==> src/rtl/bist_pkg.sv <==
// Shared types, default parameters and sizing helper for the logic-BIST sequencer.
package bist_pkg;

    typedef enum logic [2:0] {
        IDLE    = 3'd0,
        INIT    = 3'd1,
        RUN     = 3'd2,
        DRAIN   = 3'd3,
        COMPARE = 3'd4
    } bist_state_e;

    localparam int unsigned DEF_WIDTH         = 32;
    localparam int unsigned DEF_PATTERN_COUNT = 1024;
    localparam int unsigned DEF_DUT_LAT       = 1;
    localparam int unsigned DEF_PERIOD        = 65536;

    // Bits needed to hold every value 0..max_val.
    function automatic int unsigned cnt_width(input int unsigned max_val);
        return (max_val < 1) ? 1 : $clog2(max_val + 1);
    endfunction

endpackage

==> src/rtl/bist_delay_line.sv <==
// DEPTH-stage shift pipeline aligning tpg_enable with the DUT response; flush clears every stage.
module bist_delay_line #(
    parameter int unsigned DEPTH = 1
) (
    input  logic clk,
    input  logic rst_n,
    input  logic flush_i,
    input  logic d_i,
    output logic q_o
);

    logic [DEPTH-1:0] pipe_q;
    logic [DEPTH-1:0] pipe_d;

    generate
        if (DEPTH == 1) begin : g_single
            assign pipe_d = d_i;
        end else begin : g_multi
            assign pipe_d = {pipe_q[DEPTH-2:0], d_i};
        end
    endgenerate

    always_ff @(posedge clk or negedge rst_n) begin
        if (!rst_n) begin
            pipe_q <= '0;
        end else if (flush_i) begin
            pipe_q <= '0;
        end else begin
            pipe_q <= pipe_d;
        end
    end

    assign q_o = pipe_q[DEPTH-1];

endmodule

==> src/rtl/bist_sequencer.sv <==
// Logic-BIST session controller: INIT -> RUN -> DRAIN -> COMPARE with abort to IDLE.
// Define BIST_PERIODIC_EN to also launch a session after PERIOD idle cycles.
module bist_sequencer
    import bist_pkg::*;
#(
    parameter int unsigned WIDTH         = DEF_WIDTH,
    parameter int unsigned PATTERN_COUNT = DEF_PATTERN_COUNT,
    parameter int unsigned DUT_LAT       = DEF_DUT_LAT,
    parameter int unsigned PERIOD        = DEF_PERIOD
) (
    input  logic             clk,
    input  logic             rst_n,
    input  logic             start,
    input  logic             abort,
    input  logic [WIDTH-1:0] golden_sig,
    input  logic [WIDTH-1:0] misr_signature,
    output logic             test_mode,
    output logic             tpg_seed_load,
    output logic             tpg_enable,
    output logic             misr_clear,
    output logic             misr_enable,
    output logic             busy,
    output logic             done,
    output logic             pass,
    output logic             fail,
    output bist_state_e      dbg_state_o
);

    localparam int unsigned PC_W  = cnt_width(PATTERN_COUNT);
    localparam int unsigned LAT_W = cnt_width(DUT_LAT);

    bist_state_e      state_q;
    logic [PC_W-1:0]  pat_cnt_q;
    logic [LAT_W-1:0] drain_cnt_q;
    logic             test_mode_q;
    logic             seed_load_q;
    logic             tpg_enable_q;
    logic             misr_clear_q;
    logic             busy_q;
    logic             done_q;
    logic             pass_q;
    logic             fail_q;
    logic             trigger;

`ifdef BIST_PERIODIC_EN
    localparam int unsigned IC_W = cnt_width(PERIOD - 1);

    logic [IC_W-1:0] idle_cnt_q;
    logic            period_hit;

    assign period_hit = (idle_cnt_q == IC_W'(PERIOD - 1));

    always_ff @(posedge clk or negedge rst_n) begin
        if (!rst_n) begin
            idle_cnt_q <= '0;
        end else if (state_q != IDLE || period_hit) begin
            idle_cnt_q <= '0;
        end else begin
            idle_cnt_q <= idle_cnt_q + 1'b1;
        end
    end

    assign trigger = start | period_hit;
`else
    assign trigger = start;
`endif

    always_ff @(posedge clk or negedge rst_n) begin
        if (!rst_n) begin
            state_q      <= IDLE;
            pat_cnt_q    <= '0;
            drain_cnt_q  <= '0;
            test_mode_q  <= 1'b0;
            seed_load_q  <= 1'b0;
            tpg_enable_q <= 1'b0;
            misr_clear_q <= 1'b0;
            busy_q       <= 1'b0;
            done_q       <= 1'b0;
            pass_q       <= 1'b0;
            fail_q       <= 1'b0;
        end else begin
            done_q <= 1'b0;
            // abort wins over every transition, including the compare result and a new trigger
            if (abort) begin
                state_q      <= IDLE;
                pat_cnt_q    <= '0;
                drain_cnt_q  <= '0;
                test_mode_q  <= 1'b0;
                seed_load_q  <= 1'b0;
                tpg_enable_q <= 1'b0;
                misr_clear_q <= 1'b0;
                busy_q       <= 1'b0;
                pass_q       <= 1'b0;
                fail_q       <= 1'b0;
            end else begin
                case (state_q)
                    IDLE: begin
                        if (trigger) begin
                            state_q      <= INIT;
                            misr_clear_q <= 1'b1;
                            seed_load_q  <= 1'b1;
                            test_mode_q  <= 1'b1;
                            busy_q       <= 1'b1;
                            pass_q       <= 1'b0;
                            fail_q       <= 1'b0;
                        end
                    end
                    INIT: begin
                        state_q      <= RUN;
                        misr_clear_q <= 1'b0;
                        seed_load_q  <= 1'b0;
                        tpg_enable_q <= 1'b1;
                        pat_cnt_q    <= PC_W'(1);
                    end
                    RUN: begin
                        if (pat_cnt_q == PC_W'(PATTERN_COUNT)) begin
                            state_q      <= DRAIN;
                            tpg_enable_q <= 1'b0;
                            pat_cnt_q    <= '0;
                            drain_cnt_q  <= LAT_W'(1);
                        end else begin
                            pat_cnt_q <= pat_cnt_q + 1'b1;
                        end
                    end
                    DRAIN: begin
                        if (drain_cnt_q == LAT_W'(DUT_LAT)) begin
                            state_q     <= COMPARE;
                            drain_cnt_q <= '0;
                        end else begin
                            drain_cnt_q <= drain_cnt_q + 1'b1;
                        end
                    end
                    COMPARE: begin
                        state_q     <= IDLE;
                        test_mode_q <= 1'b0;
                        busy_q      <= 1'b0;
                        done_q      <= 1'b1;
                        pass_q      <= (misr_signature == golden_sig);
                        fail_q      <= (misr_signature != golden_sig);
                    end
                    default: state_q <= IDLE;
                endcase
            end
        end
    end

    bist_delay_line #(
        .DEPTH (DUT_LAT)
    ) u_delay (
        .clk     (clk),
        .rst_n   (rst_n),
        .flush_i (abort),
        .d_i     (tpg_enable_q),
        .q_o     (misr_enable)
    );

    assign test_mode     = test_mode_q;
    assign tpg_seed_load = seed_load_q;
    assign tpg_enable    = tpg_enable_q;
    assign misr_clear    = misr_clear_q;
    assign busy          = busy_q;
    assign done          = done_q;
    assign pass          = pass_q;
    assign fail          = fail_q;
    assign dbg_state_o   = state_q;

endmodule

==> config.mk <==
export PLATFORM = asap7
export DESIGN_NAME = bist_sequencer
export DESIGN_NICKNAME = d
export VERILOG_FILES = /design/src/rtl/bist_pkg.sv /design/src/rtl/bist_delay_line.sv /design/src/rtl/bist_sequencer.sv
export SDC_FILE = /design/constraint.sdc
export NUM_CORES = 1
export LEC_CHECK = 0
export BUFFER_PORTS_ARGS = -buffer_cell BUFx2_ASAP7_75t_R
export CORE_MARGIN = 0.75
export CORE_UTILIZATION = 49
export CORNER = TC
export DETAILED_ROUTE_END_ITERATION = 7
export PLACE_DENSITY = 0.86
export SYNTH_ARGS = -nofsm -noshare
export SYNTH_HDL_FRONTEND = slang
export SYNTH_HIERARCHICAL = 1
export SYNTH_MINIMUM_KEEP_SIZE = 0
export SYNTH_SLANG_ARGS = --single-unit
==> constraint.sdc <==
# times in ps, capacitances in fF
create_clock -name clk -period 330 [get_ports clk]
set_clock_uncertainty 10 [all_clocks]
set_input_delay 33 -clock clk [delete_from_list [all_inputs] [get_ports clk]]
set_output_delay 33 -clock clk [all_outputs]
set_load 2 [all_outputs]
==> results of run 1 <==
stage by stage:
stage                     power (uW)  setup WS (ps)  instances
after floorplan                  107           71.5        181
after global placement           126           61.4        305
after detailed placement         126           59.3        305
after CTS                        169           52.2        312
after global routing             174           45.6        312
final                            169           52.7        312
repair_timing:
item / 4_1_cts / 5_1_grt
hold buffers: 3 / 0
gates resized for setup: 0 / 0
hold endpoints to repair: 23 / 0
layer usage:
metal	global-route usage [%]	vias up
M1	-	717
M3	15.2	128
M2	16.7	919
M6	0	0
M4	4.62	27
M7	0	-
M5	3.73	0
layout make-up:
type,instances,area share (%)
tie,22,3.05
inverter,20,2.87
sequential,22,26.4
multi-input combinational,110,42.3
timing repair buffer,84,19.5
tap,50,4.62
clock buffer,4,1.25
placed cells by master, fill, tap and decap left out, types with 2 or more instances in the layout:
cell type,synthesis,routed
AND2x2,7,7
AND3x1,9,9
AND4x1,8,8
AND5x1,6,6
AO21x1,3,3
AO32x1,3,3
AOI21x1,2,2
BUFx2,2,85
BUFx3,0,2
DFFASRHQNx1,22,22
INVx1,18,18
INVx2,2,2
NAND2x1,7,7
NOR2x1,3,3
OA211x2,3,3
OA21x2,2,2
OAI21x1,5,5
OR3x1,7,7
OR4x2,3,3
TIEHIx1,2,22
XNOR2x1,3,3
XNOR2x2,32,32
registers in the layout (all words and copies together), names as in the netlist:
register	count
busy	1
dbg_state_o	3
done	1
drain_cnt_q	1
fail	1
misr_clear	1
pass	1
pat_cnt_q	11
tpg_enable	1
u_delay/q_o	1
power by group:
part	internal [uW]	total, uW	switching (uW)
clock network	19.6	43.4	23.8
registers	51.9	56.2	4.30
logic	40.0	68.9	28.9
total	111	169	57.0
critical path, stage by stage (launching register included):
cell	delay, ps
DFFASRHQNx1	90
OR4x2	53
NOR2x1	18
AND5x1	47
XNOR2x1	23
AND2x2	22
kinds of logic after synthesis:
family / count (synthesis)
other: 2
xor gates and xnor gates: 37
AOI/OAI and AO/OA: 19
buffers and inverters: 27
and+or+nand+nor: 54
DFF: 22
path summary, 6_finish.rpt:
kind	end	slack, ps	cells after the start
min	pat_cnt_q[0]	8	3
max reg2reg	pat_cnt_q[10]	53	5
max	pat_cnt_q[10]	53	5
min reg2reg	fail	47	1
max in group asynchronous	dbg_state_o[2]	272	3
min in group asynchronous	pat_cnt_q[7]	12	3
==> metrics.md, run 1 <==
| Metric | Value |
|---|---|
| Die ar. | `71.0 sq um` |
| Port bufs | `79` |
| Hold Crit Class | `primary input to flop` |
| Largest net degree at the start of global routing | `23` |
| FILL cells | `238` |
| Synth-to-layout area growth | `34.2%` |
| First-pass GRT wire length | `743 um` |
| Largest family of logic cells by synthesized area | `XOR/XNOR gates` |
| DIE WIDTH | `8.43 um` |
| Compound-Gate Fraction of Synth Area | `9.05%` |
| Hold Crit Start | `abort` |
| Placed cell areas | `30.9 sq um` |
| Total global routing overflow | `0` |
| GRT Overall Usage | `8.12%` |
| Num ports | `80` |
| Syn Std Cell Area | `23.5 sq um` |
| RSZ-0062 raised after global routing | `no` |
| Critical Path RT | `353 ps` |
| Outcome | `complete, no violations` |
| Post-synth top area share | `35.5%` |
| FF/Latch Area | `8.34 sq um` |
| DRT M2 WL | `156 um` |
| Max Cap Viol | `0` |
| Pwr dens | `5340 mW/mm^2` |
| CORE AREA | `46.7 sq um` |
| Top layer in use | `M5` |
| Number of diodes | `0` |
| Fin Setup TNS | `0 ps` |
| Crit share post-route | `84.0%` |
| Simple-Gate Fraction of Synth Area | `22.2%` |
| Fin. Hold Viols | `0` |
| Multi-input gate area | `13.3 sq um` |
| DRC Markers | `0` |
| Primary FF master, synth | `DFFASRHQNx1` |
| Synth Register Bits | `22` |
| Vias in the first global route | `1,847` |
| Vias | `1,791` |
| TritonRoute pass-1 iters | `2` |
| Critical Path AT | `300 ps` |
| Share of cells above drive strength 1 | `53.4%` |
| Initial DRC Count | `31` |
| ANT nets after route | `0` |
| Dpl hpwl | `386 um` |
| Sequential share of the synthesized area | `35.5%` |
| Post-synth ARST share | `100%` |
| Largest area contributor in the netlist | `DFFASRHQNx1` |
| Final Max Tran Viols | `0` |
| Number of setup buffers added after CTS | `0` |
| WS Path Type | `flop to flop` |
| Placer Congestion | `0.529` |
| CTS tree | `done` |
| Routed wl M3 | `193 um` |
| Max VDD drop | `1.45 mV` |
| Vias per cell | `5.74` |
| Fin area | `31.6 sq um` |
| Total clock buffers created by CTS | `3` |
| Worst setup EP type | `flop` |
| Routed WL | `438 um` |
| Ys Warns | `33` |
| Clock sinks | `22` |
| Clock transition at path regs | `37 ps` |
| Mean area per synthesized cell | `0.146 sq um` |
| Clock root cell | `BUFx2` |
| Critical Path Source Type | `flop` |
| WHS | `8.41 ps` |
| CP startpoint | `pat_cnt_q[0]` |
| Gate Count Post-Synth | `161` |
| Post-synth top cells | `32 x XNOR2x2, 22 x DFFASRHQNx1, 18 x INVx1` |
| XOR/XNOR Fraction of Synth Area | `25.5%` |
| Bufs on Longest Clock Path | `2` |
| Post-layout util | `67.6%` |
| Most frequent cell after synthesis | `XNOR2x2` |
| H-tree Lvls | `1` |
| Slew headroom | `70.7%` |
| Initial core utilization | `50.4%` |
| Top area cells in the synthesized netlist | `DFFASRHQNx1 35%, XNOR2x2 22%, AND4x1 3.5%` |
| Synth cell types | `30` |
| Worst-margin pin slew | `93.9 ps` |
| Crit path max fanout | `8` |
| Worst skew pair latency | `48 ps` |
| Die height | `8.43 um` |
| Final min period | `277 ps` |
| Max Clk Rate | `3610 MHz` |
| R2r startpoint | `pat_cnt_q[0]` |
| Synthesized-area fraction occupied by adder cells | `0%` |
| Nets | `331` |
| Pleak | `0.0226 uW` |
| # rows | `25` |
| Final setup viols | `0` |
| Detail Route M4 WL | `63 um` |
| Drt wl/cell | `1.40 um` |
Note: power is estimated with default switching activity, not from simulation.
==> run 2, diff against run 1 <==
Settings changed: CORE_UTILIZATION 49 to 44, PLACE_DENSITY 0.86 to 0.82.
Clock period 330 ps to 230 ps, I/O delays scaled along.
==> metrics.md, run 2 (synthesis results as in run 1) <==
| Metric | Value |
|---|---|
| Outcome | `finished, violations left` |
| Failing checks | `setup timing` |
| DRC Markers | `0 (unchanged)` |
| CTS tree | `done` |
| WS Path Type | `flop to flop` |
| Slew headroom | `68.1% (-2.6 points)` |
| Final worst setup slack | `-17.8 ps (-70.5 ps)` |
| Initial DRC Count | `22 (-29%)` |
| Share of cells above drive strength 1 | `61.9% (+8.5 points)` |
| RSZ-0062 raised after global routing | `yes` |
| GRT Overall Usage | `8.45% (+0.32 points)` |
| Commonest cells after routing, fill and taps aside | `83 x BUFx2, 32 x XNOR2x2, 27 x BUFx3, 22 x DFFASRHQNx1, 22 x TIEHIx1` |
| Initial core utilization | `46.0% (-4.5 points)` |
| Dpl hpwl | `417 um (+8.1%)` |
| Largest net degree at the start of global routing | `23 (unchanged)` |
| Drt wl/cell | `1.51 um (+7.3%)` |
| Worst-margin pin slew | `102 ps (+8.24 ps)` |
| Worst skew pair latency | `46 ps (about the same)` |
| Pleak | `0.0304 uW (+35%)` |
| Hold Crit Class | `primary input to asynchronous set/reset pin` |
| Vias per cell | `5.63 (-2.0%)` |
| Die height | `8.81 um (+4.5%)` |
| Vias | `1,947 (+8.7%)` |
| CORE AREA | `51.2 sq um (+9.7%)` |
| Tot Pwr | `249 uW (+48%)` |
| DIE WIDTH | `8.81 um (+4.5%)` |
| Largest register FFs | `11 (unchanged)` |
| Die ar. | `77.6 sq um (+9.3%)` |
| TritonRoute pass-1 iters | `4 (+2)` |
| First-pass GRT wire length | `848 um (+14%)` |
| Port bufs | `79 (unchanged)` |
| Max Clk Rate | `4040 MHz (+12%)` |
| Critical Path RT | `251 ps (-102 ps)` |
| Max VDD drop | `2.51 mV (+73%)` |
| Fin Setup TNS | `-130 ps (-130 ps)` |
| Routed WL | `521 um (+19%)` |
| Nets | `364 (+10%)` |
| Final Max Tran Viols | `0 (unchanged)` |
| H-tree Lvls | `1 (unchanged)` |
| Synth-to-layout area growth | `52.1%` |
| WHS | `2.44 ps (-5.97 ps)` |
| ANT nets after route | `0 (unchanged)` |
| # rows | `26 (+4.0%)` |
| Clock sinks | `22 (unchanged)` |
| Fin. Hold Viols | `0 (unchanged)` |
| Leading cell type in the layout, fill and taps excluded | `BUFx2` |
| Reg with most FFs | `pat_cnt_q` |
| Crit share post-route | `108% (+24 points)` |
| Final min period | `248 ps (-29.5 ps)` |
| Max Cap Viol | `0 (unchanged)` |
| Post-layout util | `69.9% (+2.3 points)` |
| FILL cells | `243 (+2.1%)` |
| Num ports | `80 (unchanged)` |
| Clock root cell | `BUFx2` |
| Clock transition at path regs | `35 ps (-2 ps)` |
| Bufs on Longest Clock Path | `2 (unchanged)` |
| Total global routing overflow | `0 (unchanged)` |
| Critical Path AT | `269 ps (-32 ps)` |
| Crit path max fanout | `3 (-5)` |
| Final setup viols | `14 (+14)` |
| Worst setup EP type | `flop` |
| Number of diodes | `0 (unchanged)` |
| Pwr dens | `6960 mW/mm^2 (+30%)` |
| Critical Path Source Type | `flop` |
| Vias in the first global route | `2,032 (+10%)` |
| Total clock buffers created by CTS | `3 (unchanged)` |
| Placer Congestion | `0.544 (+2.8%)` |
run 2: cell count changes in the layout (fill, tap and decap cells not counted), sizes merged:
cell	change
BUF	+31
AND3	+1
run 2: path summary, 6_finish.rpt:
path / slack (ps) / from / cells past startpoint / endpoint
setup reg to reg: -18 / pat_cnt_q[0] / 5 / pat_cnt_q[10]
hold reg to reg: 46 / fail / 1 / fail
min in group clk: 8 / start / 3 / misr_clear
max in group asynchronous: 176 / rst_n / 3 / pat_cnt_q[0]
setup / recovery: -18 / pat_cnt_q[0] / 5 / pat_cnt_q[10]
hold / removal: 2 / rst_n / 3 / pat_cnt_q[1]
run 2: per-layer routing:
layer	part of all wire (%)	global-route usage (%)	wire [um]
M4	13	4.85	66
M6	0	0	0
M7	0	0	0
M3	50	17.8	260
M2	32	15.3	168
M5	5.0	3.30	26
run 2: area by class of cell:
class,count,area [sq um],share of cell area (%)
tie,22,0.962,2.69
tap,52,1.52,4.24
multi-input combinational,111,14.3,39.9
inverter,20,0.977,2.73
sequential,22,8.34,23.3
timing repair buffer,116,9.51,26.6
clock buffer,3,0.219,0.611
run 2: metrics by stage:
stage          cells  setup WS, ps  instance area (sq um)
5_1_grt          346         -23.2                   35.8
4_1_cts          344         -21.3                   34.9
2_1_floorplan    181         -23.2                   24.4
3_3_place_gp     326         -12.3                   32.7
6_report         346         -17.8                   35.8
3_5_place_dp     326         -14.6                   32.7
run 2: timing repair:
item                                    in CTS  in global routing
hold endpoints to repair                    25                  0
resized for setup                           13                 15
gates cloned                                 1                  0
hold buffers                                 4                  0
pin swaps                                   10                 13
endpoints found under the setup margin      17                 19
setup buffers                               10                  2
run 2: report_power, final:
part | total (uW) | leakage [uW] | internal [uW] | switching (uW)
combinational | 125 | 0.0270 | 74.4 | 50.6
clock | 45.2 | 0.000205 | 13.7 | 31.5
sequential | 78.9 | 0.00320 | 74.5 | 4.41
run 2: worst max-delay path: stages, from the launching register on:
cell and delay, ps:
DFFASRHQNx1 72, OR4x2 53, NOR2x2 18, AND5x2 36, XNOR2x1 22, AND2x2 20
